This run uses the IHP SG13G2 PDK with a modified .lib file. The gates' delay, capacitance and power values were changed, so the results differ from those of the original IHP SG13G2. The other PDK files (.lef, .gds, wire RC) are unchanged.

### src/rtl/amm_rd_master_if.sv
// Avalon-MM read-master bundle: command input, Avalon read port, streaming output and status.
interface amm_rd_master_if #(
  parameter int unsigned DATA_WIDTH = 64,
  parameter int unsigned ADDR_WIDTH = 10,
  parameter int unsigned BYTE_CNT   = DATA_WIDTH / 8,
  parameter int unsigned LEN_WIDTH  = 12
);
  logic                  cmd_valid;
  logic [ADDR_WIDTH-1:0] cmd_addr;
  logic [LEN_WIDTH-1:0]  cmd_length;
  logic                  cmd_ready;
  logic [ADDR_WIDTH-1:0] amm_address;
  logic                  amm_read;
  logic [BYTE_CNT-1:0]   amm_byteenable;
  logic                  amm_waitrequest;
  logic [DATA_WIDTH-1:0] amm_readdata;
  logic                  amm_readdatavalid;
  logic                  out_valid;
  logic [DATA_WIDTH-1:0] out_data;
  logic                  out_ready;
  logic                  busy;
  logic                  done;

  modport master (
    input  cmd_valid, cmd_addr, cmd_length,
    output cmd_ready,
    output amm_address, amm_read, amm_byteenable,
    input  amm_waitrequest, amm_readdata, amm_readdatavalid,
    output out_valid, out_data,
    input  out_ready,
    output busy, done
  );

  modport slave (
    output cmd_valid, cmd_addr, cmd_length,
    input  cmd_ready,
    input  amm_address, amm_read, amm_byteenable,
    output amm_waitrequest, amm_readdata, amm_readdatavalid,
    input  out_valid, out_data,
    output out_ready,
    input  busy, done
  );
endinterface

### src/rtl/amm_rd_master.sv
// Avalon-MM pipelined single-word read master; returned words are buffered in a credited FIFO
// and streamed out in issue order.
module amm_rd_master #(
  parameter int unsigned DATA_WIDTH = 64,
  parameter int unsigned ADDR_WIDTH = 10,
  parameter int unsigned BYTE_CNT   = DATA_WIDTH / 8,
  parameter int unsigned LEN_WIDTH  = 12,
  parameter int unsigned FIFO_DEPTH = 8
) (
  input logic               clk,
  input logic               rst_n,
  amm_rd_master_if.master   bus
);
  localparam int unsigned PTR_W = $clog2(FIFO_DEPTH);
  localparam int unsigned CNT_W = $clog2(FIFO_DEPTH + 1);
  localparam int unsigned SUM_W = CNT_W + 1;

  localparam logic [1:0] S_IDLE  = 2'd0;
  localparam logic [1:0] S_ISSUE = 2'd1;
  localparam logic [1:0] S_DRAIN = 2'd2;
  localparam logic [1:0] S_DONE  = 2'd3;

  logic [1:0]            state_q, state_d;
  logic [ADDR_WIDTH-1:0] addr_q, addr_d;
  logic [LEN_WIDTH-1:0]  rem_q, rem_d;
  logic [CNT_W-1:0]      pend_q, pend_d;
  logic [CNT_W-1:0]      used_q, used_d;
  logic [PTR_W-1:0]      wr_ptr_q, wr_ptr_d;
  logic [PTR_W-1:0]      rd_ptr_q, rd_ptr_d;
  logic                  rd_q, rd_d;
  logic                  ovalid_q, cmd_ready_q, busy_q, done_q;
  logic                  err_q, err_d;
  logic                  accept, push, pop;
  logic [DATA_WIDTH-1:0] mem [FIFO_DEPTH];

  // Next-state, credit and FIFO pointer logic
  always_comb begin
    accept   = rd_q & ~bus.amm_waitrequest;
    push     = bus.amm_readdatavalid & (pend_q != '0);
    pop      = ovalid_q & bus.out_ready;
    state_d  = state_q;
    addr_d   = addr_q;
    rem_d    = rem_q;
    pend_d   = pend_q + CNT_W'(accept) - CNT_W'(push);
    used_d   = used_q + CNT_W'(push) - CNT_W'(pop);
    wr_ptr_d = wr_ptr_q + PTR_W'(push);
    rd_ptr_d = rd_ptr_q + PTR_W'(pop);
    err_d    = err_q | (bus.amm_readdatavalid & (pend_q == '0));

    if (accept) begin
      addr_d = addr_q + ADDR_WIDTH'(1);
      rem_d  = rem_q - LEN_WIDTH'(1);
    end

    case (state_q)
      S_IDLE: begin
        if (bus.cmd_valid) begin
          addr_d  = bus.cmd_addr;
          rem_d   = bus.cmd_length;
          state_d = (bus.cmd_length == '0) ? S_DONE : S_ISSUE;
        end
      end
      S_ISSUE: if (accept && rem_q == LEN_WIDTH'(1)) state_d = S_DRAIN;
      S_DRAIN: if (pend_d == '0 && used_d == '0) state_d = S_DONE;
      S_DONE:  state_d = S_IDLE;
      default: state_d = S_IDLE;
    endcase

    // A stalled request is held; a new one needs a free FIFO slot counting reads in flight
    rd_d = (state_d == S_ISSUE) && (rem_d != '0) &&
           (({1'b0, pend_d} + {1'b0, used_d}) < SUM_W'(FIFO_DEPTH));
    if (rd_q && bus.amm_waitrequest) rd_d = 1'b1;
  end

  always_ff @(posedge clk or negedge rst_n) begin
    if (!rst_n) begin
      state_q     <= S_IDLE;
      addr_q      <= '0;
      rem_q       <= '0;
      pend_q      <= '0;
      used_q      <= '0;
      wr_ptr_q    <= '0;
      rd_ptr_q    <= '0;
      rd_q        <= 1'b0;
      ovalid_q    <= 1'b0;
      cmd_ready_q <= 1'b1;
      busy_q      <= 1'b0;
      done_q      <= 1'b0;
      err_q       <= 1'b0;
    end else begin
      state_q     <= state_d;
      addr_q      <= addr_d;
      rem_q       <= rem_d;
      pend_q      <= pend_d;
      used_q      <= used_d;
      wr_ptr_q    <= wr_ptr_d;
      rd_ptr_q    <= rd_ptr_d;
      rd_q        <= rd_d;
      ovalid_q    <= (used_d != '0);
      cmd_ready_q <= (state_d == S_IDLE);
      busy_q      <= (state_d != S_IDLE);
      done_q      <= (state_d == S_DONE);
      err_q       <= err_d;
    end
  end

  // Return-data storage; contents are don't-care until written
  always_ff @(posedge clk) begin
    if (push) mem[wr_ptr_q] <= bus.amm_readdata;
  end

  assign bus.cmd_ready      = cmd_ready_q;
  assign bus.amm_address    = addr_q;
  assign bus.amm_read       = rd_q;
  assign bus.amm_byteenable = {BYTE_CNT{rd_q}};
  assign bus.out_valid      = ovalid_q;
  assign bus.out_data       = ovalid_q ? mem[rd_ptr_q] : '0;
  assign bus.busy           = busy_q;
  assign bus.done           = done_q;
endmodule

### src/flat_wrapper.sv
// flat-port wrapper written by rule: the top's interface ports become plain ports
module amm_rd_master_flat 
#(
  parameter int unsigned DATA_WIDTH = 64,
  parameter int unsigned ADDR_WIDTH = 10,
  parameter int unsigned BYTE_CNT   = DATA_WIDTH / 8,
  parameter int unsigned LEN_WIDTH  = 12,
  parameter int unsigned FIFO_DEPTH = 8
)
  (clk, rst_n, bus_cmd_valid, bus_cmd_addr, bus_cmd_length, bus_cmd_ready, bus_amm_address, bus_amm_read, bus_amm_byteenable, bus_amm_waitrequest, bus_amm_readdata, bus_amm_readdatavalid, bus_out_valid, bus_out_data, bus_out_ready, bus_busy, bus_done);
  amm_rd_master_if #(.DATA_WIDTH(DATA_WIDTH), .ADDR_WIDTH(ADDR_WIDTH), .BYTE_CNT(BYTE_CNT), .LEN_WIDTH(LEN_WIDTH)) bus_i ();
  input logic clk;
  input logic rst_n;
  input wire logic [$bits(bus_i.cmd_valid)-1:0] bus_cmd_valid;
  input wire logic [$bits(bus_i.cmd_addr)-1:0] bus_cmd_addr;
  input wire logic [$bits(bus_i.cmd_length)-1:0] bus_cmd_length;
  output wire logic [$bits(bus_i.cmd_ready)-1:0] bus_cmd_ready;
  output wire logic [$bits(bus_i.amm_address)-1:0] bus_amm_address;
  output wire logic [$bits(bus_i.amm_read)-1:0] bus_amm_read;
  output wire logic [$bits(bus_i.amm_byteenable)-1:0] bus_amm_byteenable;
  input wire logic [$bits(bus_i.amm_waitrequest)-1:0] bus_amm_waitrequest;
  input wire logic [$bits(bus_i.amm_readdata)-1:0] bus_amm_readdata;
  input wire logic [$bits(bus_i.amm_readdatavalid)-1:0] bus_amm_readdatavalid;
  output wire logic [$bits(bus_i.out_valid)-1:0] bus_out_valid;
  output wire logic [$bits(bus_i.out_data)-1:0] bus_out_data;
  input wire logic [$bits(bus_i.out_ready)-1:0] bus_out_ready;
  output wire logic [$bits(bus_i.busy)-1:0] bus_busy;
  output wire logic [$bits(bus_i.done)-1:0] bus_done;
  assign bus_i.cmd_valid = bus_cmd_valid;
  assign bus_i.cmd_addr = bus_cmd_addr;
  assign bus_i.cmd_length = bus_cmd_length;
  assign bus_cmd_ready = bus_i.cmd_ready;
  assign bus_amm_address = bus_i.amm_address;
  assign bus_amm_read = bus_i.amm_read;
  assign bus_amm_byteenable = bus_i.amm_byteenable;
  assign bus_i.amm_waitrequest = bus_amm_waitrequest;
  assign bus_i.amm_readdata = bus_amm_readdata;
  assign bus_i.amm_readdatavalid = bus_amm_readdatavalid;
  assign bus_out_valid = bus_i.out_valid;
  assign bus_out_data = bus_i.out_data;
  assign bus_i.out_ready = bus_out_ready;
  assign bus_busy = bus_i.busy;
  assign bus_done = bus_i.done;
  amm_rd_master #(.DATA_WIDTH(DATA_WIDTH), .ADDR_WIDTH(ADDR_WIDTH), .BYTE_CNT(BYTE_CNT), .LEN_WIDTH(LEN_WIDTH), .FIFO_DEPTH(FIFO_DEPTH)) u_core (.clk(clk), .rst_n(rst_n), .bus(bus_i));
endmodule
### config.mk
export PLATFORM = ihp-sg13g2
export DESIGN_NAME = amm_rd_master_flat
export DESIGN_NICKNAME = d
export VERILOG_FILES = /design/src/rtl/amm_rd_master_if.sv /design/src/rtl/amm_rd_master.sv /design/src/flat_wrapper.sv
export SDC_FILE = /design/constraint.sdc
export NUM_CORES = 1
export LEC_CHECK = 0
export ABC_AREA = 1
export BUFFER_PORTS_ARGS = -buffer_cell sg13g2_buf_2
export CAP_MARGIN = 20
export CORE_UTILIZATION = 35
export CTS_CLUSTER_DIAMETER = 60
export DETAILED_ROUTE_END_ITERATION = 10
export HOLD_SLACK_MARGIN = 0.06
export LIB_FILES = /design/modified/sg13g2_stdcell_typ_1p20V_25C.lib
export SLEW_MARGIN = 20
export SYNTH_ARGS = -nofsm -noshare
export SYNTH_HDL_FRONTEND = slang
export SYNTH_SLANG_ARGS = --single-unit
### constraint.sdc
create_clock -name clk -period 1.68 [get_ports clk]
set_input_delay 0.084 -clock clk [delete_from_list [all_inputs] [get_ports clk]]
set_output_delay 0.084 -clock clk [all_outputs]
set_load 0.01 [all_outputs]
### ihp-sg13g2_excerpts/config.mk
# Some lines of ihp-sg13g2/config.mk
# A value set with ?= is a default, which the design's own settings replace.
export DONT_USE_CELLS += \
sg13g2_lgcp_1 \
sg13g2_sighold \
sg13g2_slgcp_1 \
sg13g2_dfrbp_2
export MIN_ROUTING_LAYER    ?= Metal2
export MAX_ROUTING_LAYER    ?= Metal5
### ihp-sg13g2_excerpts/tech.lef
# Some lines of ihp-sg13g2/lef/sg13g2_tech.lef
LAYER Metal1
  TYPE ROUTING ;
  DIRECTION HORIZONTAL ;
  PITCH 0.42 ;
  WIDTH 0.16 ;
END Metal1
LAYER Metal2
  TYPE ROUTING ;
  DIRECTION VERTICAL ;
  PITCH 0.48 ;
  WIDTH 0.20 ;
END Metal2
LAYER Metal3
  TYPE ROUTING ;
  DIRECTION HORIZONTAL ;
  PITCH 0.42 ;
  WIDTH 0.20 ;
END Metal3
LAYER Metal4
  TYPE ROUTING ;
  DIRECTION VERTICAL ;
  PITCH 0.48 ;
  WIDTH 0.20 ;
END Metal4
LAYER Metal5
  TYPE ROUTING ;
  DIRECTION HORIZONTAL ;
  PITCH 0.42 ;
  WIDTH 0.20 ;
END Metal5
# Some lines of ihp-sg13g2/lef/sg13g2_stdcell.lef
SITE CoreSite
  CLASS CORE ;
  SIZE 0.48 BY 3.78 ;
END CoreSite
### ihp-sg13g2_excerpts/setRC.tcl
# Some lines of ihp-sg13g2/setRC.tcl
# kohm/um and pF/um, for estimates until the routed wires are extracted.
set_layer_rc -layer Metal2 -resistance 2.53519E-03 -capacitance 1.69121E-04
set_layer_rc -layer Metal3 -resistance 1.54329E-03 -capacitance 1.82832E-04
set_layer_rc -layer Metal4 -resistance 6.31424E-04 -capacitance 1.66454E-04
set_layer_rc -layer Metal5 -resistance 6.84051E-04 -capacitance 8.57431E-05
set_wire_rc -signal -resistance 2.07259E-03 -capacitance 1.73072E-04
set_wire_rc -clock -resistance 2.48603E-03 -capacitance 1.44812E-04
### ihp-sg13g2_excerpts/modified/cells.lib
/* modified .lib (not the original values) */
/* Excerpt of the modified library that the flow read. Cells: for some kinds of gate, the type with
   the most instances after synthesis of the first run. Some cells of the worst setup path after
   layout of the first run are included. Some of that path's arcs have their delay table, with only
   the index points near the path's slews and loads. Of an arc's conditions, only those that set its
   delay on the path are kept. Further tables are examples, with their first few index points only.
   Other cells, attributes and tables are omitted. */
/* /design/modified/sg13g2_stdcell_typ_1p20V_25C.lib (modified) */
library (sg13g2_stdcell_typ_1p20V_25C) {
  delay_model : table_lookup;
  capacitive_load_unit (1,pf);
  leakage_power_unit : "1pW";
  time_unit : "1ns";
  voltage_unit : "1V";
  input_threshold_pct_fall : 50;
  input_threshold_pct_rise : 50;
  nom_voltage : 1.2;
  output_threshold_pct_fall : 50;
  output_threshold_pct_rise : 50;
  slew_lower_threshold_pct_fall : 20;
  slew_lower_threshold_pct_rise : 20;
  slew_upper_threshold_pct_fall : 80;
  slew_upper_threshold_pct_rise : 80;
  power_lut_template (POWER_7x7ds1) {
    variable_1 : input_transition_time;
    variable_2 : total_output_net_capacitance;
  }
  lu_table_template (TIMING_DELAY_7x7ds1) {
    variable_1 : input_net_transition;
    variable_2 : total_output_net_capacitance;
  }
  power_lut_template (passive_POWER_7x1ds1) {
    variable_1 : input_transition_time;
  }
  cell (sg13g2_a21oi_1) {
    area : 9.072;
    cell_leakage_power : 161.413;
    pin (Y) {
      direction : "output";
      function : "!((A1*A2)+B1)";
      timing () {
        related_pin : "A1";
        timing_sense : negative_unate;
        timing_type : combinational;
        cell_fall (TIMING_DELAY_7x7ds1) {
          index_1 ("0.0186, 0.0966");
          index_2 ("0.001, 0.0234");
          values ( \
            "0.0304051, 0.103393", \
            "0.0528471, 0.135741" \
          );
        }
      }
    }
    pin (A1) {
      direction : "input";
      capacitance : 0.00244128;
    }
    pin (A2) {
      direction : "input";
      capacitance : 0.00247009;
    }
    pin (B1) {
      direction : "input";
      capacitance : 0.00233141;
    }
  }
  cell (sg13g2_a22oi_1) {
    area : 10.8486;
    pin (Y) {
      direction : "output";
      function : "!((A1*A2)+(B1*B2))";
      timing () {
        related_pin : "B2";
        timing_sense : negative_unate;
        timing_type : combinational;
        when : "(A1 * !A2)";
        cell_rise (TIMING_DELAY_7x7ds1) {
          index_1 ("0.0186, 0.0966");
          index_2 ("0.001, 0.0234");
          values ( \
            "0.0376351, 0.139595", \
            "0.0590731, 0.166823" \
          );
        }
      }
    }
    pin (A1) {
      direction : "input";
      capacitance : 0.00251392;
    }
    pin (A2) {
      direction : "input";
      capacitance : 0.00250751;
    }
    pin (B1) {
      direction : "input";
      capacitance : 0.00246067;
    }
    pin (B2) {
      direction : "input";
      capacitance : 0.00244247;
    }
  }
  cell (sg13g2_and2_1) {
    area : 9.072;
    cell_leakage_power : 254.579;
    pin (X) {
      direction : "output";
      function : "(A*B)";
      timing () {
        related_pin : "A";
        timing_sense : positive_unate;
        timing_type : combinational;
        cell_rise (TIMING_DELAY_7x7ds1) {
          index_1 ("0.0186, 0.0966");
          index_2 ("0.001, 0.0234");
          values ( \
            "0.0616567, 0.125626", \
            "0.0915931, 0.156468" \
          );
        }
      }
    }
    pin (A) {
      direction : "input";
      capacitance : 0.00249171;
    }
    pin (B) {
      direction : "input";
      capacitance : 0.0024854;
    }
  }
  cell (sg13g2_buf_1) {
    area : 7.2576;
    cell_leakage_power : 134.587;
    pin (X) {
      direction : "output";
      function : "A";
    }
    pin (A) {
      direction : "input";
      capacitance : 0.00230866;
    }
  }
  cell (sg13g2_buf_2) {
    area : 9.072;
    pin (X) {
      direction : "output";
      function : "A";
      timing () {
        related_pin : "A";
        timing_sense : positive_unate;
        timing_type : combinational;
        cell_rise (TIMING_DELAY_7x7ds1) {
          index_1 ("0.0186, 0.0966, 0.174");
          index_2 ("0.001, 0.0468, 0.078");
          values ( \
            "0.045976, 0.103486, 0.139373", \
            "0.0766769, 0.135073, 0.170921", \
            "0.0965411, 0.156152, 0.192055" \
          );
        }
      }
    }
    pin (A) {
      direction : "input";
      capacitance : 0.00267165;
    }
  }
  cell (sg13g2_buf_4) {
    area : 14.5152;
    pin (X) {
      direction : "output";
      function : "A";
      timing () {
        related_pin : "A";
        timing_sense : positive_unate;
        timing_type : combinational;
        cell_rise (TIMING_DELAY_7x7ds1) {
          index_1 ("0.0186, 0.0966, 0.174");
          index_2 ("0.001, 0.0936, 0.156");
          values ( \
            "0.0581074, 0.120107, 0.156205", \
            "0.0923008, 0.15527, 0.191181", \
            "0.116497, 0.181494, 0.217266" \
          );
        }
      }
    }
    pin (A) {
      direction : "input";
      capacitance : 0.00377619;
    }
  }
  cell (sg13g2_dfrbpq_1) {
    area : 48.9888;
    cell_leakage_power : 857.667;
    pin (Q) {
      direction : "output";
      function : "IQ";
      timing () {
        related_pin : "CLK";
        timing_sense : non_unate;
        timing_type : rising_edge;
        cell_rise (TIMING_DELAY_7x7ds1) {
          index_1 ("0.0186, 0.0966");
          index_2 ("0.0234, 0.039, 0.0648, 0.108");
          values ( \
            "0.168383, 0.201303, 0.255924, 0.346776", \
            "0.197374, 0.230382, 0.284731, 0.375643" \
          );
        }
      }
    }
    pin (CLK) {
      direction : "input";
      capacitance : 0.00213265;
      internal_power () {
        rise_power (passive_POWER_7x1ds1) {
          index_1 ("0.0186, 0.0966, 0.174");
          values ( \
            "0.0117096, 0.0113001, 0.0113281" \
          );
        }
      }
    }
    pin (D) {
      direction : "input";
      capacitance : 0.00109311;
    }
    pin (RESET_B) {
      direction : "input";
      capacitance : 0.00391673;
    }
    ff (IQ,IQN) {
      clear : "RESET_B'";
      clocked_on : "CLK";
      next_state : "D";
    }
  }
  cell (sg13g2_inv_1) {
    area : 5.4432;
    cell_leakage_power : 116.556;
    pin (Y) {
      direction : "output";
      function : "!(A)";
      timing () {
        related_pin : "A";
        timing_sense : negative_unate;
        timing_type : combinational;
        cell_rise (TIMING_DELAY_7x7ds1) {
          index_1 ("0.0186, 0.0966, 0.174");
          index_2 ("0.001, 0.0234");
          values ( \
            "0.0211816, 0.0874438", \
            "0.0410284, 0.1312", \
            "0.0509431, 0.165861" \
          );
        }
      }
    }
    pin (A) {
      direction : "input";
      capacitance : 0.00321154;
    }
  }
  cell (sg13g2_mux2_1) {
    area : 18.144;
    cell_leakage_power : 517.312;
    pin (X) {
      direction : "output";
      function : "(!S*A0)+(S*A1)";
      timing () {
        related_pin : "S";
        timing_sense : negative_unate;
        timing_type : combinational;
        when : "(A0 * !A1)";
        cell_fall (TIMING_DELAY_7x7ds1) {
          index_1 ("0.0186, 0.0966, 0.174");
          index_2 ("0.001, 0.0234");
          values ( \
            "0.152468, 0.225152", \
            "0.189191, 0.261797", \
            "0.212593, 0.285068" \
          );
        }
      }
    }
    pin (A0) {
      direction : "input";
      capacitance : 0.00300299;
    }
    pin (A1) {
      direction : "input";
      capacitance : 0.00311538;
    }
    pin (S) {
      direction : "input";
      capacitance : 0.00545433;
    }
  }
  cell (sg13g2_nand2_1) {
    area : 7.2576;
    cell_leakage_power : 134.868;
    pin (Y) {
      direction : "output";
      function : "!(A*B)";
      timing () {
        related_pin : "A";
        timing_sense : negative_unate;
        timing_type : combinational;
        cell_rise (TIMING_DELAY_7x7ds1) {
          index_1 ("0.0186, 0.0966");
          index_2 ("0.001, 0.0234, 0.039");
          values ( \
            "0.0197647, 0.0755685, 0.113184", \
            "0.0380239, 0.112676, 0.151633" \
          );
        }
      }
      internal_power () {
        related_pin : "B";
        rise_power (POWER_7x7ds1) {
          index_1 ("0.0186, 0.0966, 0.174");
          index_2 ("0.001, 0.0234");
          values ( \
            "0.00195651, 0.00210449", \
            "0.0018035, 0.00196796", \
            "0.00192019, 0.0019061" \
          );
        }
      }
    }
    pin (A) {
      direction : "input";
      capacitance : 0.00288593;
    }
    pin (B) {
      direction : "input";
      capacitance : 0.00297812;
    }
  }
  cell (sg13g2_nor2_1) {
    area : 7.2576;
    cell_leakage_power : 145.945;
    pin (Y) {
      direction : "output";
      function : "!(A+B)";
      timing () {
        related_pin : "A";
        timing_sense : negative_unate;
        timing_type : combinational;
        cell_rise (TIMING_DELAY_7x7ds1) {
          index_1 ("0.0186, 0.0966, 0.174");
          index_2 ("0.001, 0.0234, 0.039");
          values ( \
            "0.0583076, 0.240355, 0.365147", \
            "0.0911987, 0.283616, 0.408828", \
            "0.109071, 0.321362, 0.448172" \
          );
        }
      }
    }
    pin (A) {
      direction : "input";
      capacitance : 0.00294946;
    }
    pin (B) {
      direction : "input";
      capacitance : 0.00283149;
    }
  }
  cell (sg13g2_o21ai_1) {
    area : 9.072;
    cell_leakage_power : 134.238;
    pin (Y) {
      direction : "output";
      function : "!((A1+A2)*B1)";
      timing () {
        related_pin : "A1";
        timing_sense : negative_unate;
        timing_type : combinational;
        cell_rise (TIMING_DELAY_7x7ds1) {
          index_1 ("0.0186, 0.0966");
          index_2 ("0.001, 0.0234");
          values ( \
            "0.0494627, 0.165484", \
            "0.0705577, 0.189464" \
          );
        }
      }
      internal_power () {
        related_pin : "B1";
        rise_power (POWER_7x7ds1) {
          index_1 ("0.0186, 0.0966, 0.174");
          index_2 ("0.001, 0.0234, 0.039");
          values ( \
            "0.00184697, 0.00240706, 0.00239875", \
            "0.00167971, 0.00214965, 0.00219215", \
            "0.00184142, 0.00199189, 0.0021406" \
          );
        }
      }
    }
    pin (A1) {
      direction : "input";
      capacitance : 0.00337155;
    }
    pin (A2) {
      direction : "input";
      capacitance : 0.0033406;
    }
    pin (B1) {
      direction : "input";
      capacitance : 0.00320963;
    }
  }
  cell (sg13g2_tiehi) {
    area : 7.2576;
    cell_leakage_power : 125.423;
    pin (L_HI) {
      direction : "output";
      function : "1";
    }
  }
  cell (sg13g2_xnor2_1) {
    area : 14.5152;
    cell_leakage_power : 303.837;
    pin (Y) {
      direction : "output";
      function : "!(A^B)";
      timing () {
        related_pin : "A";
        timing_sense : non_unate;
        timing_type : combinational;
        cell_rise (TIMING_DELAY_7x7ds1) {
          index_1 ("0.0186, 0.0966, 0.174");
          index_2 ("0.001, 0.0234, 0.039");
          values ( \
            "0.0500444, 0.171502, 0.254239", \
            "0.0753828, 0.201096, 0.284169", \
            "0.0911234, 0.226658, 0.310448" \
          );
        }
      }
    }
    pin (A) {
      direction : "input";
      capacitance : 0.0047223;
    }
    pin (B) {
      direction : "input";
      capacitance : 0.00427418;
    }
  }
}
The following results are with the modified .lib, not the original.
## The excerpt's cells in the synthesized netlist of the first run

Cells by type:

| library cell | number | area (µm²) |
|---|---|---|
| o21ai_1 | 789 | 7157.8 |
| nand2_1 | 595 | 4318.3 |
| dfrbpq_1 | 555 | 27188.8 |
| inv_1 | 261 | 1420.7 |
| buf_1 | 216 | 1567.6 |
| a21oi_1 | 213 | 1932.3 |
| nor2_1 | 75 | 544.3 |
| mux2_1 | 64 | 1161.2 |
| a22oi_1 | 64 | 694.3 |
| buf_2 | 20 | 181.4 |
| xnor2_1 | 15 | 217.7 |
| and2_1 | 7 | 63.5 |
| tiehi | 1 | 7.3 |
| other types (12) | 141 | 1415.2 |
| total | 3016 | 47870.5 |

## Slew, load and delay along the final worst setup path of the first run

With extracted wires. A load is pins plus wire; the timer also models wire resistance, so a delay can differ from the table's value at that load.

| launch | value |
|---|---|
| kind | register to output |
| clock arrival at the launching flip-flop | 0.2693 ns |

Arcs:

| library cell | timing arc | transitions | input wire delay (ns) | input slew (ns) | load (pF) | cell delay (ns) |
|---|---|---|---|---|---|---|
| dfrbpq_1 | CLK -> Q | rise -> rise | 0.0000 | 0.0180 | 0.0452 | 0.2136 |
| buf_4 | A -> X | rise -> rise | 0.0001 | 0.1429 | 0.0641 | 0.1491 |
| buf_4 | A -> X | rise -> rise | 0.0027 | 0.0668 | 0.0464 | 0.1091 |
| buf_2 | A -> X | rise -> rise | 0.0015 | 0.0508 | 0.0570 | 0.1272 |
| buf_2 | A -> X | rise -> rise | 0.0017 | 0.1004 | 0.0473 | 0.1364 |
| mux2_1 | S -> X | rise -> fall | 0.0006 | 0.0847 | 0.0062 | 0.2003 |
| a22oi_1 | B2 -> Y | fall -> rise | 0.0001 | 0.0470 | 0.0035 | 0.0572 |
| a21oi_1 | A1 -> Y | rise -> fall | 0.0000 | 0.0594 | 0.0110 | 0.0770 |
| buf_2 | A -> X | fall -> fall | 0.0002 | 0.0682 | 0.0121 | 0.0813 |

| at the end point | value |
|---|---|
| arrival | 1.4275 ns |
| required time | 1.5960 ns |
| path slack | 0.1685 ns |

The following results are with the modified .lib, not the original.
==> out/metrics.cfg, run 1 <==
[synthesis]
yosysTopAreaCell = dfrbpq_1
postSynthAreaPerCell_um2 = 15.9
synth-seq-area-share_pct = 56.8
yosysWarnings = 1
synth_top_area_share_pct = 56.8
synth_comb_area_leader = compound AO/OA/AOI/OAI gates
yosys.area_share.simple_pct = 12.7
synth_xor_area_share_pct = 0.697
synth_area_leaders = dfrbpq_1 57%, o21ai_1 15%, nand2_1 9.0%, a21oi_1 4.0%, buf_1 3.3%
ys_ff_latch = 555
muxShareOfSynthArea_pct = 2.43
synth_area_um2 = 47900
synth_compound_area_share_pct = 20.5
synth_cell_types = 25
synth_cells = 3016

[min_path]
worstHoldPathCells = 3
hold_class = input port to flop

[placement]
pre_cts_ws_ps = 237
dp_cells = 3846
routabilityCongestion = 0.505
hpwl_um = 71600
portBuffers = 178

[floorplan]
dieWidth_um = 405
die_area_um2 = 164000
die_y_um = 405
core_um2 = 135000
pin_count = 179
rows = 97
taps = 0
initial_core_util_pct = 35.4

[power]
p_per_area_nw_per_um2 = 932
p_leak_nw = 10200
ir_worst_vdd_mv = 34.9

[layout]
syn_to_final_growth_pct = 28.4
layout_common_cells = 789 x o21ai_1, 595 x nand2_1, 555 x dfrbpq_1, 512 x tiehi, 330 x buf_1
antennaDiodeCount = 0
stdcell_count = 4088
final_common_cell = o21ai_1
layout.nets = 4128
drive_above_1_share_pct = 9.76

[sta]
rsz0062_at_grt = no
drv_fanout = 1
setup_viol = 0
layout_setup_ws_ps = 168
period_share_pct = 90.0
period_minus_slack_ps = 1510
final.setup.tns_ps = 0
fmax_mhz = 662
hold_viol = 0
skew_ps = 12.5
drv_slew = 0
worstMarginPinSlew_ps = 390
relSlewSlack_pct = 84.4

[clocking]
clk_latency_ps = 280
htreeDepth = 4
cts_buffers = 103
clockBufferDepth = 3
clkTransAtPathRegs_ps = 20
postCtsSetupBuffers = 0
cts_root_buf = buf_16
cts_tree = done
cts.sinks = 555

[global_route]
grt_first_pass_wirelength_um = 148000
grt_pass1_vias = 22613
gr-total-overflow = 0
grtUsageTotal_pct = 7.48
antenna_found_initial = 0
grt_max_degree = 17

[critical_path]
max_stage_delay_ps = 210
cp.required_ps = 1600
path_depth = 8
endpoint_kind = primary output
worst_r2r_path_depth = 13
critPathMaxFanout = 8
critical-path-top-delay-family = buffers and inverters
crit_type = flop to primary output
path_cells = buf_4 -> buf_4 -> buf_2 -> buf_2 -> mux2_1 -> a22oi_1 -> a21oi_1 -> buf_2
cp-start-kind = flop
cp.arrival_ps = 1430
critPathSlowestCell = dfrbpq_1
crit_buf_inv = 5
crit_top_cell = buf_2

[drt]
ant_nets = 0
drc = 0
drt_iter0_drc = 874
avgViaCountPerCell = 5.38
wl_per_cell_um = 23.3
vias = 22007
drt_pass1_iterations = 5
drt-total-wl_um = 95300

[status]
failed_checks = max-fanout violations
status = complete, but fails checks

[job]
timing.max_cap.violations = 0

==> per-layer routing <==
layer   track usage (%)  part of all wire, %  wire length (um)
Metal5                0                    0                 0
Metal4                0                  1.5              1430
Metal3             12.4                   44             42300
Metal2             18.1                   54             51600
==> worst reg2reg max path: cells and delay by family, from the launching register on <==
kind,cells,stage delay (ps)
AND/OR/NAND/NOR,5,580
AO/OA/AOI/OAI,2,90
flip-flops,1,150
buffers and inverters,6,510
==> per-stage QoR <==
stage	power (W)	util [%]	instance area (um^2)	hold slack [ps]
floorplan	0.0392	-	51600	158
global placement	0.0448	40.2	54500	206
detailed placement	0.0452	40.2	54500	209
CTS	0.0577	45.4	61500	60.0
global route	0.0607	45.4	61500	67.7
finish	0.0573	45.4	61500	105
==> timing repair <==
action / CTS / global route
setup endpoints to repair: 0 / 45
endpoints found under the hold margin: 361 / 0
gates resized for setup: 0 / 7
hold buffers: 85 / 0
==> path summary, 6_finish.rpt <==
| check | startpoint | endpoint | slack (ps) |
|---|---|---|---|
| worst max register to register | u_core.pend_q[2]$_DFF_PN0_ | u_core.mem[3][0]$_DFFE_PP_ | 260 |
| worst min-delay path | bus_amm_readdata[56] | u_core.mem[6][56]$_DFFE_PP_ | 110 |
| min in group asynchronous | rst_n | u_core.rem_q[6]$_DFF_PN0_ | 270 |
| worst max-delay path | u_core.rd_ptr_q[2]$_DFF_PN0_ | bus_out_data[44] | 170 |
| worst min register to register | u_core.mem[5][29]$_DFFE_PP_ | u_core.mem[5][29]$_DFFE_PP_ | 210 |
| max in group asynchronous | rst_n | u_core.bus.amm_address[1]$_DFF_PN0_ | 1000 |
==> cells in the mapped netlist <==
cell	n
o21ai_1	789
nand2_1	595
dfrbpq_1	555
inv_1	261
buf_1	216
a21oi_1	213
nand2b_1	75
nor2_1	75
a22oi_1	64
mux2_1	64
nand3_1	30
buf_2	20
xnor2_1	15
nand4_1	10
xor2_1	8
and2_1	7
a21oi_2	3
nand2_2	3
nand3b_1	3
nor2_2	3
buf_8	2
inv_2	2
inv_4	1
inv_8	1
tiehi	1
==> area by class of cell <==
cell class	instances	area [um^2]
clock buffers	140	5470
clock inverters	17	138
fillers	8091	73900
inverters	265	1470
multi-input cells	1957	17400
flip-flops and latches	555	27200
tie cells	512	3720
repair buffers	642	6080
==> state kept, by name, indices dropped and copies added (netlist names) <==
| name | count |
|---|---|
| u_core.mem | 512 |
| u_core.rem_q | 12 |
| u_core.bus.amm_address | 10 |
| u_core.pend_q | 4 |
| u_core.used_q | 4 |
| u_core.rd_ptr_q | 3 |
| u_core.wr_ptr_q | 3 |
| u_core.state_q | 2 |
| u_core.bus.amm_read | 1 |
| u_core.bus.busy | 1 |
| u_core.bus.cmd_ready | 1 |
| u_core.bus.done | 1 |
| u_core.bus.out_valid | 1 |
==> cells by family after synthesis <==
| kind of cell | Yosys count |
|---|---|
| other | 1 |
| DFF | 555 |
| xor gates and xnor gates | 23 |
| muxes | 64 |
| and+or+nand+nor | 801 |
| AOI/OAI and AO/OA | 1069 |
| buffers and inverters | 503 |
==> power by group <==
group	switching (W)	internal, W
Clock	0.00429	0.00783
Combinational	0.00948	0.00620
Sequential	0.00196	0.0275
Total	0.0157	0.0415
Power figures use the tool's default switching activity.
==> run 2: changes to the inputs <==
CTS_BUF_LIST = sg13g2_buf_4 sg13g2_buf_8   (was not set)
clock period = 1.3 ns   (was 1.68 ns; I/O delays follow)
The following results are with the modified .lib, not the original.
==> out/metrics.cfg, run 2 (synthesized netlist as in run 1, its figures left out) <==
[status]
status = complete, but fails checks
failed_checks = max-fanout violations

[layout]
regMostFlops = u_core.mem
layout.nets = 4200
drive_above_1_share_pct = 16.1
final_common_cell = o21ai_1
layout_common_cells = 789 x o21ai_1, 590 x nand2_1, 552 x dfrbpq_1, 512 x tiehi, 266 x inv_1
stdcell_count = 4163
nFillCells = 7986
antennaDiodeCount = 0
syn_to_final_growth_pct = 29.7
largest_register_ffs = 512
multiInputGateArea_um2 = 17800
regArea_um2 = 27200

[drt]
wl_metal2_um = 51100
ant_nets = 0
top_layer_used = Metal4
vias = 22132
wl_metal4_um = 1330
wl_per_cell_um = 22.6
drc = 0
avgViaCountPerCell = 5.32
drt_iter0_drc = 983
drt-total-wl_um = 94300
drt_pass1_iterations = 5
wl_metal3_um = 41900

[floorplan]
taps = 0
die_y_um = 405
core_um2 = 135000
dieWidth_um = 405
pin_count = 179
die_area_um2 = 164000
rows = 97
initial_core_util_pct = 35.4

[sta]
period_minus_slack_ps = 1250
worstMarginPinSlew_ps = 270
whs_ps = 135
rsz0062_at_grt = yes
drv_fanout = 1
relSlewSlack_pct = 89.2
skew_ps = 8.68
setup_viol = 0
fmax_mhz = 798
drv_slew = 0
period_share_pct = 96.4
hold_viol = 0

[placement]
dp_cells = 3883
routabilityCongestion = 0.506
hpwl_um = 70800
portBuffers = 178

[clocking]
clockBufferDepth = 3
cts_buffers = 101
clkTransAtPathRegs_ps = 20
clk_latency_ps = 310
cts_root_buf = buf_8
cts.sinks = 555
htreeDepth = 4
cts_tree = done

[critical_path]
worst_r2r_path_depth = 12
path_cells = dlygate4sd3_1 -> buf_2 -> inv_4 -> nand2_2 -> inv_8 -> nand3_1 -> buf_4 -> nor2_2 -> nand3_1 -> nor2_2 -> nand3_1 -> inv_2 -> a21oi_2 -> nand3b_1 -> o21ai_1
cp-start-kind = input port
endpoint_kind = flop
reg2reg_to = u_core.bus.amm_address[9]$_DFF_PN0_
r2r_slack_ps = 60
crit_top_cell = nand3_1
max_stage_delay_ps = 290
critPathSlowestCell = dlygate4sd3_1
crit_type = input port to flop
cp.arrival_ps = 1460
cp.required_ps = 1510
critPathMaxFanout = 7
r2r_start = u_core.bus.amm_read$_DFF_PN0_

[min_path]
worstHoldPathCells = 5
hold_start = bus_cmd_valid
hold_class = input port to flop
hold_path_end = u_core.rem_q[10]$_DFF_PN0_

[global_route]
grt_pass1_vias = 22482
grt_max_degree = 17
gr-total-overflow = 0
grtUsageTotal_pct = 7.35
grt_first_pass_wirelength_um = 147000
antenna_found_initial = 0

[power]
p_leak_nw = 10100
ir_worst_vdd_mv = 35.9
p_per_area_nw_per_um2 = 1150

[job]
timing.max_cap.violations = 0

==> run 2: cell types whose count changed in the layout (fill, tap and decap cells not counted), sizes merged <==
| cell | previous run | this run |
|---|---|---|
| inv | 282 | 286 |
| dlygate4sd3 | 85 | 93 |
| buf | 697 | 760 |
==> run 2: per-layer routing <==
metal,global-route usage [%],vias up
Metal3,12.1,223
Metal5,0,-
Metal1,-,12205
Metal2,17.8,9704
Metal4,0,0
==> run 2: how the worst max path moves through the flow <==
stage | startpoint | end | cells after the start
3_3_place_gp | u_core.bus.amm_read$_DFF_PN0_ | u_core.bus.amm_address[9]$_DFF_PN0_ | 11
4_1_cts | u_core.rd_ptr_q[2]$_DFF_PN0_ | bus_out_data[53] | 11
2_1_floorplan | u_core.bus.amm_read$_DFF_PN0_ | u_core.bus.amm_address[9]$_DFF_PN0_ | 11
6_report | bus_amm_waitrequest | u_core.bus.amm_address[9]$_DFF_PN0_ | 15
5_1_grt | u_core.rd_ptr_q[2]$_DFF_PN0_ | bus_out_data[6] | 9
3_5_place_dp | u_core.bus.amm_read$_DFF_PN0_ | u_core.bus.amm_address[9]$_DFF_PN0_ | 11
==> run 2: layout make-up <==
| cell class | count | share of cell area, % |
|---|---|---|
| multi-input combinational | 1957 | 28.7 |
| clock buffer | 137 | 4.96 |
| tie | 512 | 5.99 |
| timing repair buffer | 716 | 14.0 |
| sequential | 555 | 43.8 |
| clock inverter | 21 | 0.237 |
| inverter | 265 | 2.39 |
==> run 2: worst max-delay path: cells and delay by family <==
family          cells  cell delay, ps
simple gates        7             730
compound gates      2              80
buf+inv             6             570
==> run 2: through the flow <==
step           TNS (ps)  instance area, um^2  worst slack, ps  total power, W  utilization [%]
2_1_floorplan         0                51600             91.3          0.0506                -
3_3_place_gp          0                55400             5.19          0.0583             41.0
3_5_place_dp      -39.3                55400            -39.3          0.0589             41.0
4_1_cts            -308                60800            -28.0          0.0701             44.9
5_1_grt           -1330                62100            -61.1          0.0756             45.9
6_report              0                62100             46.2          0.0712             45.9
==> run 2: power breakdown <==
group,switching [W],internal [W]
logic,0.0131,0.0101
registers,0.00253,0.0355
clock network,0.00446,0.00555
==> run 2: timing repair <==
item	CTS	global route
gates resized for setup	136	158
endpoints found under the hold margin	554	0
setup endpoints to repair	65	246
setup buffers	1	28
pin swaps	6	51
hold buffers	93	0
==> run 3: changes to the inputs <==
CORE_MARGIN = 18   (was not set)
The following results are with the modified .lib, not the original.
==> out/metrics.cfg, run 3 (synthesized netlist as in run 1, its figures left out) <==
[status]
status = complete, but fails checks
failed_checks = max-fanout violations

[placement]
routabilityCongestion = 0.500
detailed_place.area_um2 = 55500
hpwl_um = 71500
portBuffers = 178

[job]
timing.max_cap.violations = 0

[critical_path]
max_stage_delay_ps = 180
cp.arrival_ps = 1180
critPathSlowestCell = mux2_1
critPathMaxFanout = 8
cp.required_ps = 1240
cp-start-kind = flop
crit_type = flop to primary output
endpoint_kind = primary output
path_cells = buf_16 -> buf_16 -> buf_1 -> buf_8 -> buf_8 -> mux2_1 -> a22oi_1 -> a21oi_2 -> buf_2

[global_route]
grt_pass1_vias = 22716
antenna_found_initial = 0
grt_max_degree = 17
grtUsageTotal_pct = 7.35
gr-total-overflow = 0
grt_first_pass_wirelength_um = 147000

[power]
switching_power_w = 0.0198
sw_frac_of_total_pct = 28.2
p_int_w = 0.0505
clockPowerShare_pct = 13.9
p_leak_nw = 10200
p_seq_share_pct = 54.1
ir_worst_vdd_mv = 49.4
combPwrFrac_pct = 32.0
p_per_area_nw_per_um2 = 1140

[clocking]
cts_root_buf = buf_8
clockBufferDepth = 3
clk_latency_ps = 310
cts_buffers = 101
cts.sinks = 555
htreeDepth = 4
clkTransAtPathRegs_ps = 20
cts_tree = done

[floorplan]
core_um2 = 135000
taps = 0
rows = 97
dieWidth_um = 406
pin_count = 179
initial_core_util_pct = 35.4
die_y_um = 406
die_area_um2 = 165000

[sta]
skew_ps = 6.58
hold_viol = 0
period_share_pct = 96.0
rsz0062_at_grt = yes
worstMarginPinSlew_ps = 247
period_minus_slack_ps = 1250
setup_viol = 0
final.setup.tns_ps = 0
fmax_mhz = 801
relSlewSlack_pct = 90.1
drv_fanout = 1
drv_slew = 0

[layout]
layout_common_cells = 789 x o21ai_1, 591 x nand2_1, 551 x dfrbpq_1, 512 x tiehi, 277 x buf_2
nFillCells = 8077
final_common_cell = o21ai_1
drive_above_1_share_pct = 15.9
syn_to_final_growth_pct = 28.8
antennaDiodeCount = 0
layout.nets = 4213
regMostFlops = u_core.mem
largest_register_ffs = 512
finalInstanceArea_um2 = 61700

[drt]
vias = 22179
drt_iter0_drc = 867
ant_nets = 0
wl_per_cell_um = 22.6
drt-total-wl_um = 94500
drt_pass1_iterations = 5
avgViaCountPerCell = 5.31
drc = 0

[min_path]
hold_class = input port to flop

-- run 3: power by group through the flow --
| stage | Clock (W) | Combinational, W | Sequential [W] |
|---|---|---|---|
| after global routing | 0.0106 | 0.0256 | 0.0386 |
| after CTS | 0.00995 | 0.0216 | 0.0381 |
| final | 0.00977 | 0.0225 | 0.0381 |
| after floorplan | 0 | 0.0132 | 0.0374 |
| after global placement | 0 | 0.0203 | 0.0381 |
| after detailed placement | 0 | 0.0207 | 0.0382 |
-- run 3: critical path, delay by kind of cell (launching register included) --
kind            cells  cell delay (ps)
compound gates      2              140
buf+inv             6              390
flops               1              160
mux                 1              180
-- run 3: final timing paths --
path	start	to	slack [ps]	cells past startpoint
min	bus_cmd_valid	u_core.bus.done$_DFF_PN0_	110	5
min in group asynchronous	rst_n	u_core.rem_q[11]$_DFF_PN0_	230	2
min reg2reg	u_core.mem[0][21]$_DFFE_PP_	u_core.mem[0][21]$_DFFE_PP_	210	2
max in group asynchronous	rst_n	u_core.rd_ptr_q[2]$_DFF_PN0_	700	4
max	u_core.rd_ptr_q[2]$_DFF_PN0_	bus_out_data[8]	50	9
max reg2reg	u_core.bus.amm_read$_DFF_PN0_	u_core.bus.amm_address[9]$_DFF_PN0_	60	11
-- run 3: area by class of cell --
class	instances	area [um^2]	share of cell area, %
clock inverters	30	214	0.347
clock buffers	129	2920	4.73
flip-flops and latches	555	27200	44.1
repair buffers	729	8410	13.6
multi-input cells	1957	17700	28.8
tie cells	512	3720	6.02
inverters	265	1480	2.40
-- run 3: routing by layer --
layer	GRT usage (%)	share of wire (%)	wire (um)
Metal5	0	0.0042	4
Metal4	0	1.0	969
Metal3	12.2	44	41800
Metal2	17.8	55	51800
-- run 3: metrics by stage --
| step | setup WS (ps) | hold WS, ps | power (W) | utilization (%) | instances |
|---|---|---|---|---|---|
| final | 51.5 | 107 | 0.0703 | 45.6 | 4177 |
| after global routing | -70.9 | 87.4 | 0.0748 | 45.6 | 4177 |
| after floorplan | 91.3 | 139 | 0.0506 | - | 3527 |
| after detailed placement | -39.3 | 195 | 0.0589 | 41.0 | 3891 |
| after CTS | -16.2 | 61.9 | 0.0696 | 44.8 | 4146 |
| after global placement | 0.547 | 192 | 0.0584 | 41.0 | 3891 |
-- run 3: repair_timing --
| action | in CTS | in global routing |
|---|---|---|
| gates cloned | 0 | 0 |
| setup buffers | 3 | 30 |
| resized for setup | 101 | 162 |
| endpoints found under the setup margin | 121 | 187 |
| endpoints found under the hold margin | 546 | 4 |
| pin swaps | 5 | 49 |
| hold buffers | 93 | 1 |
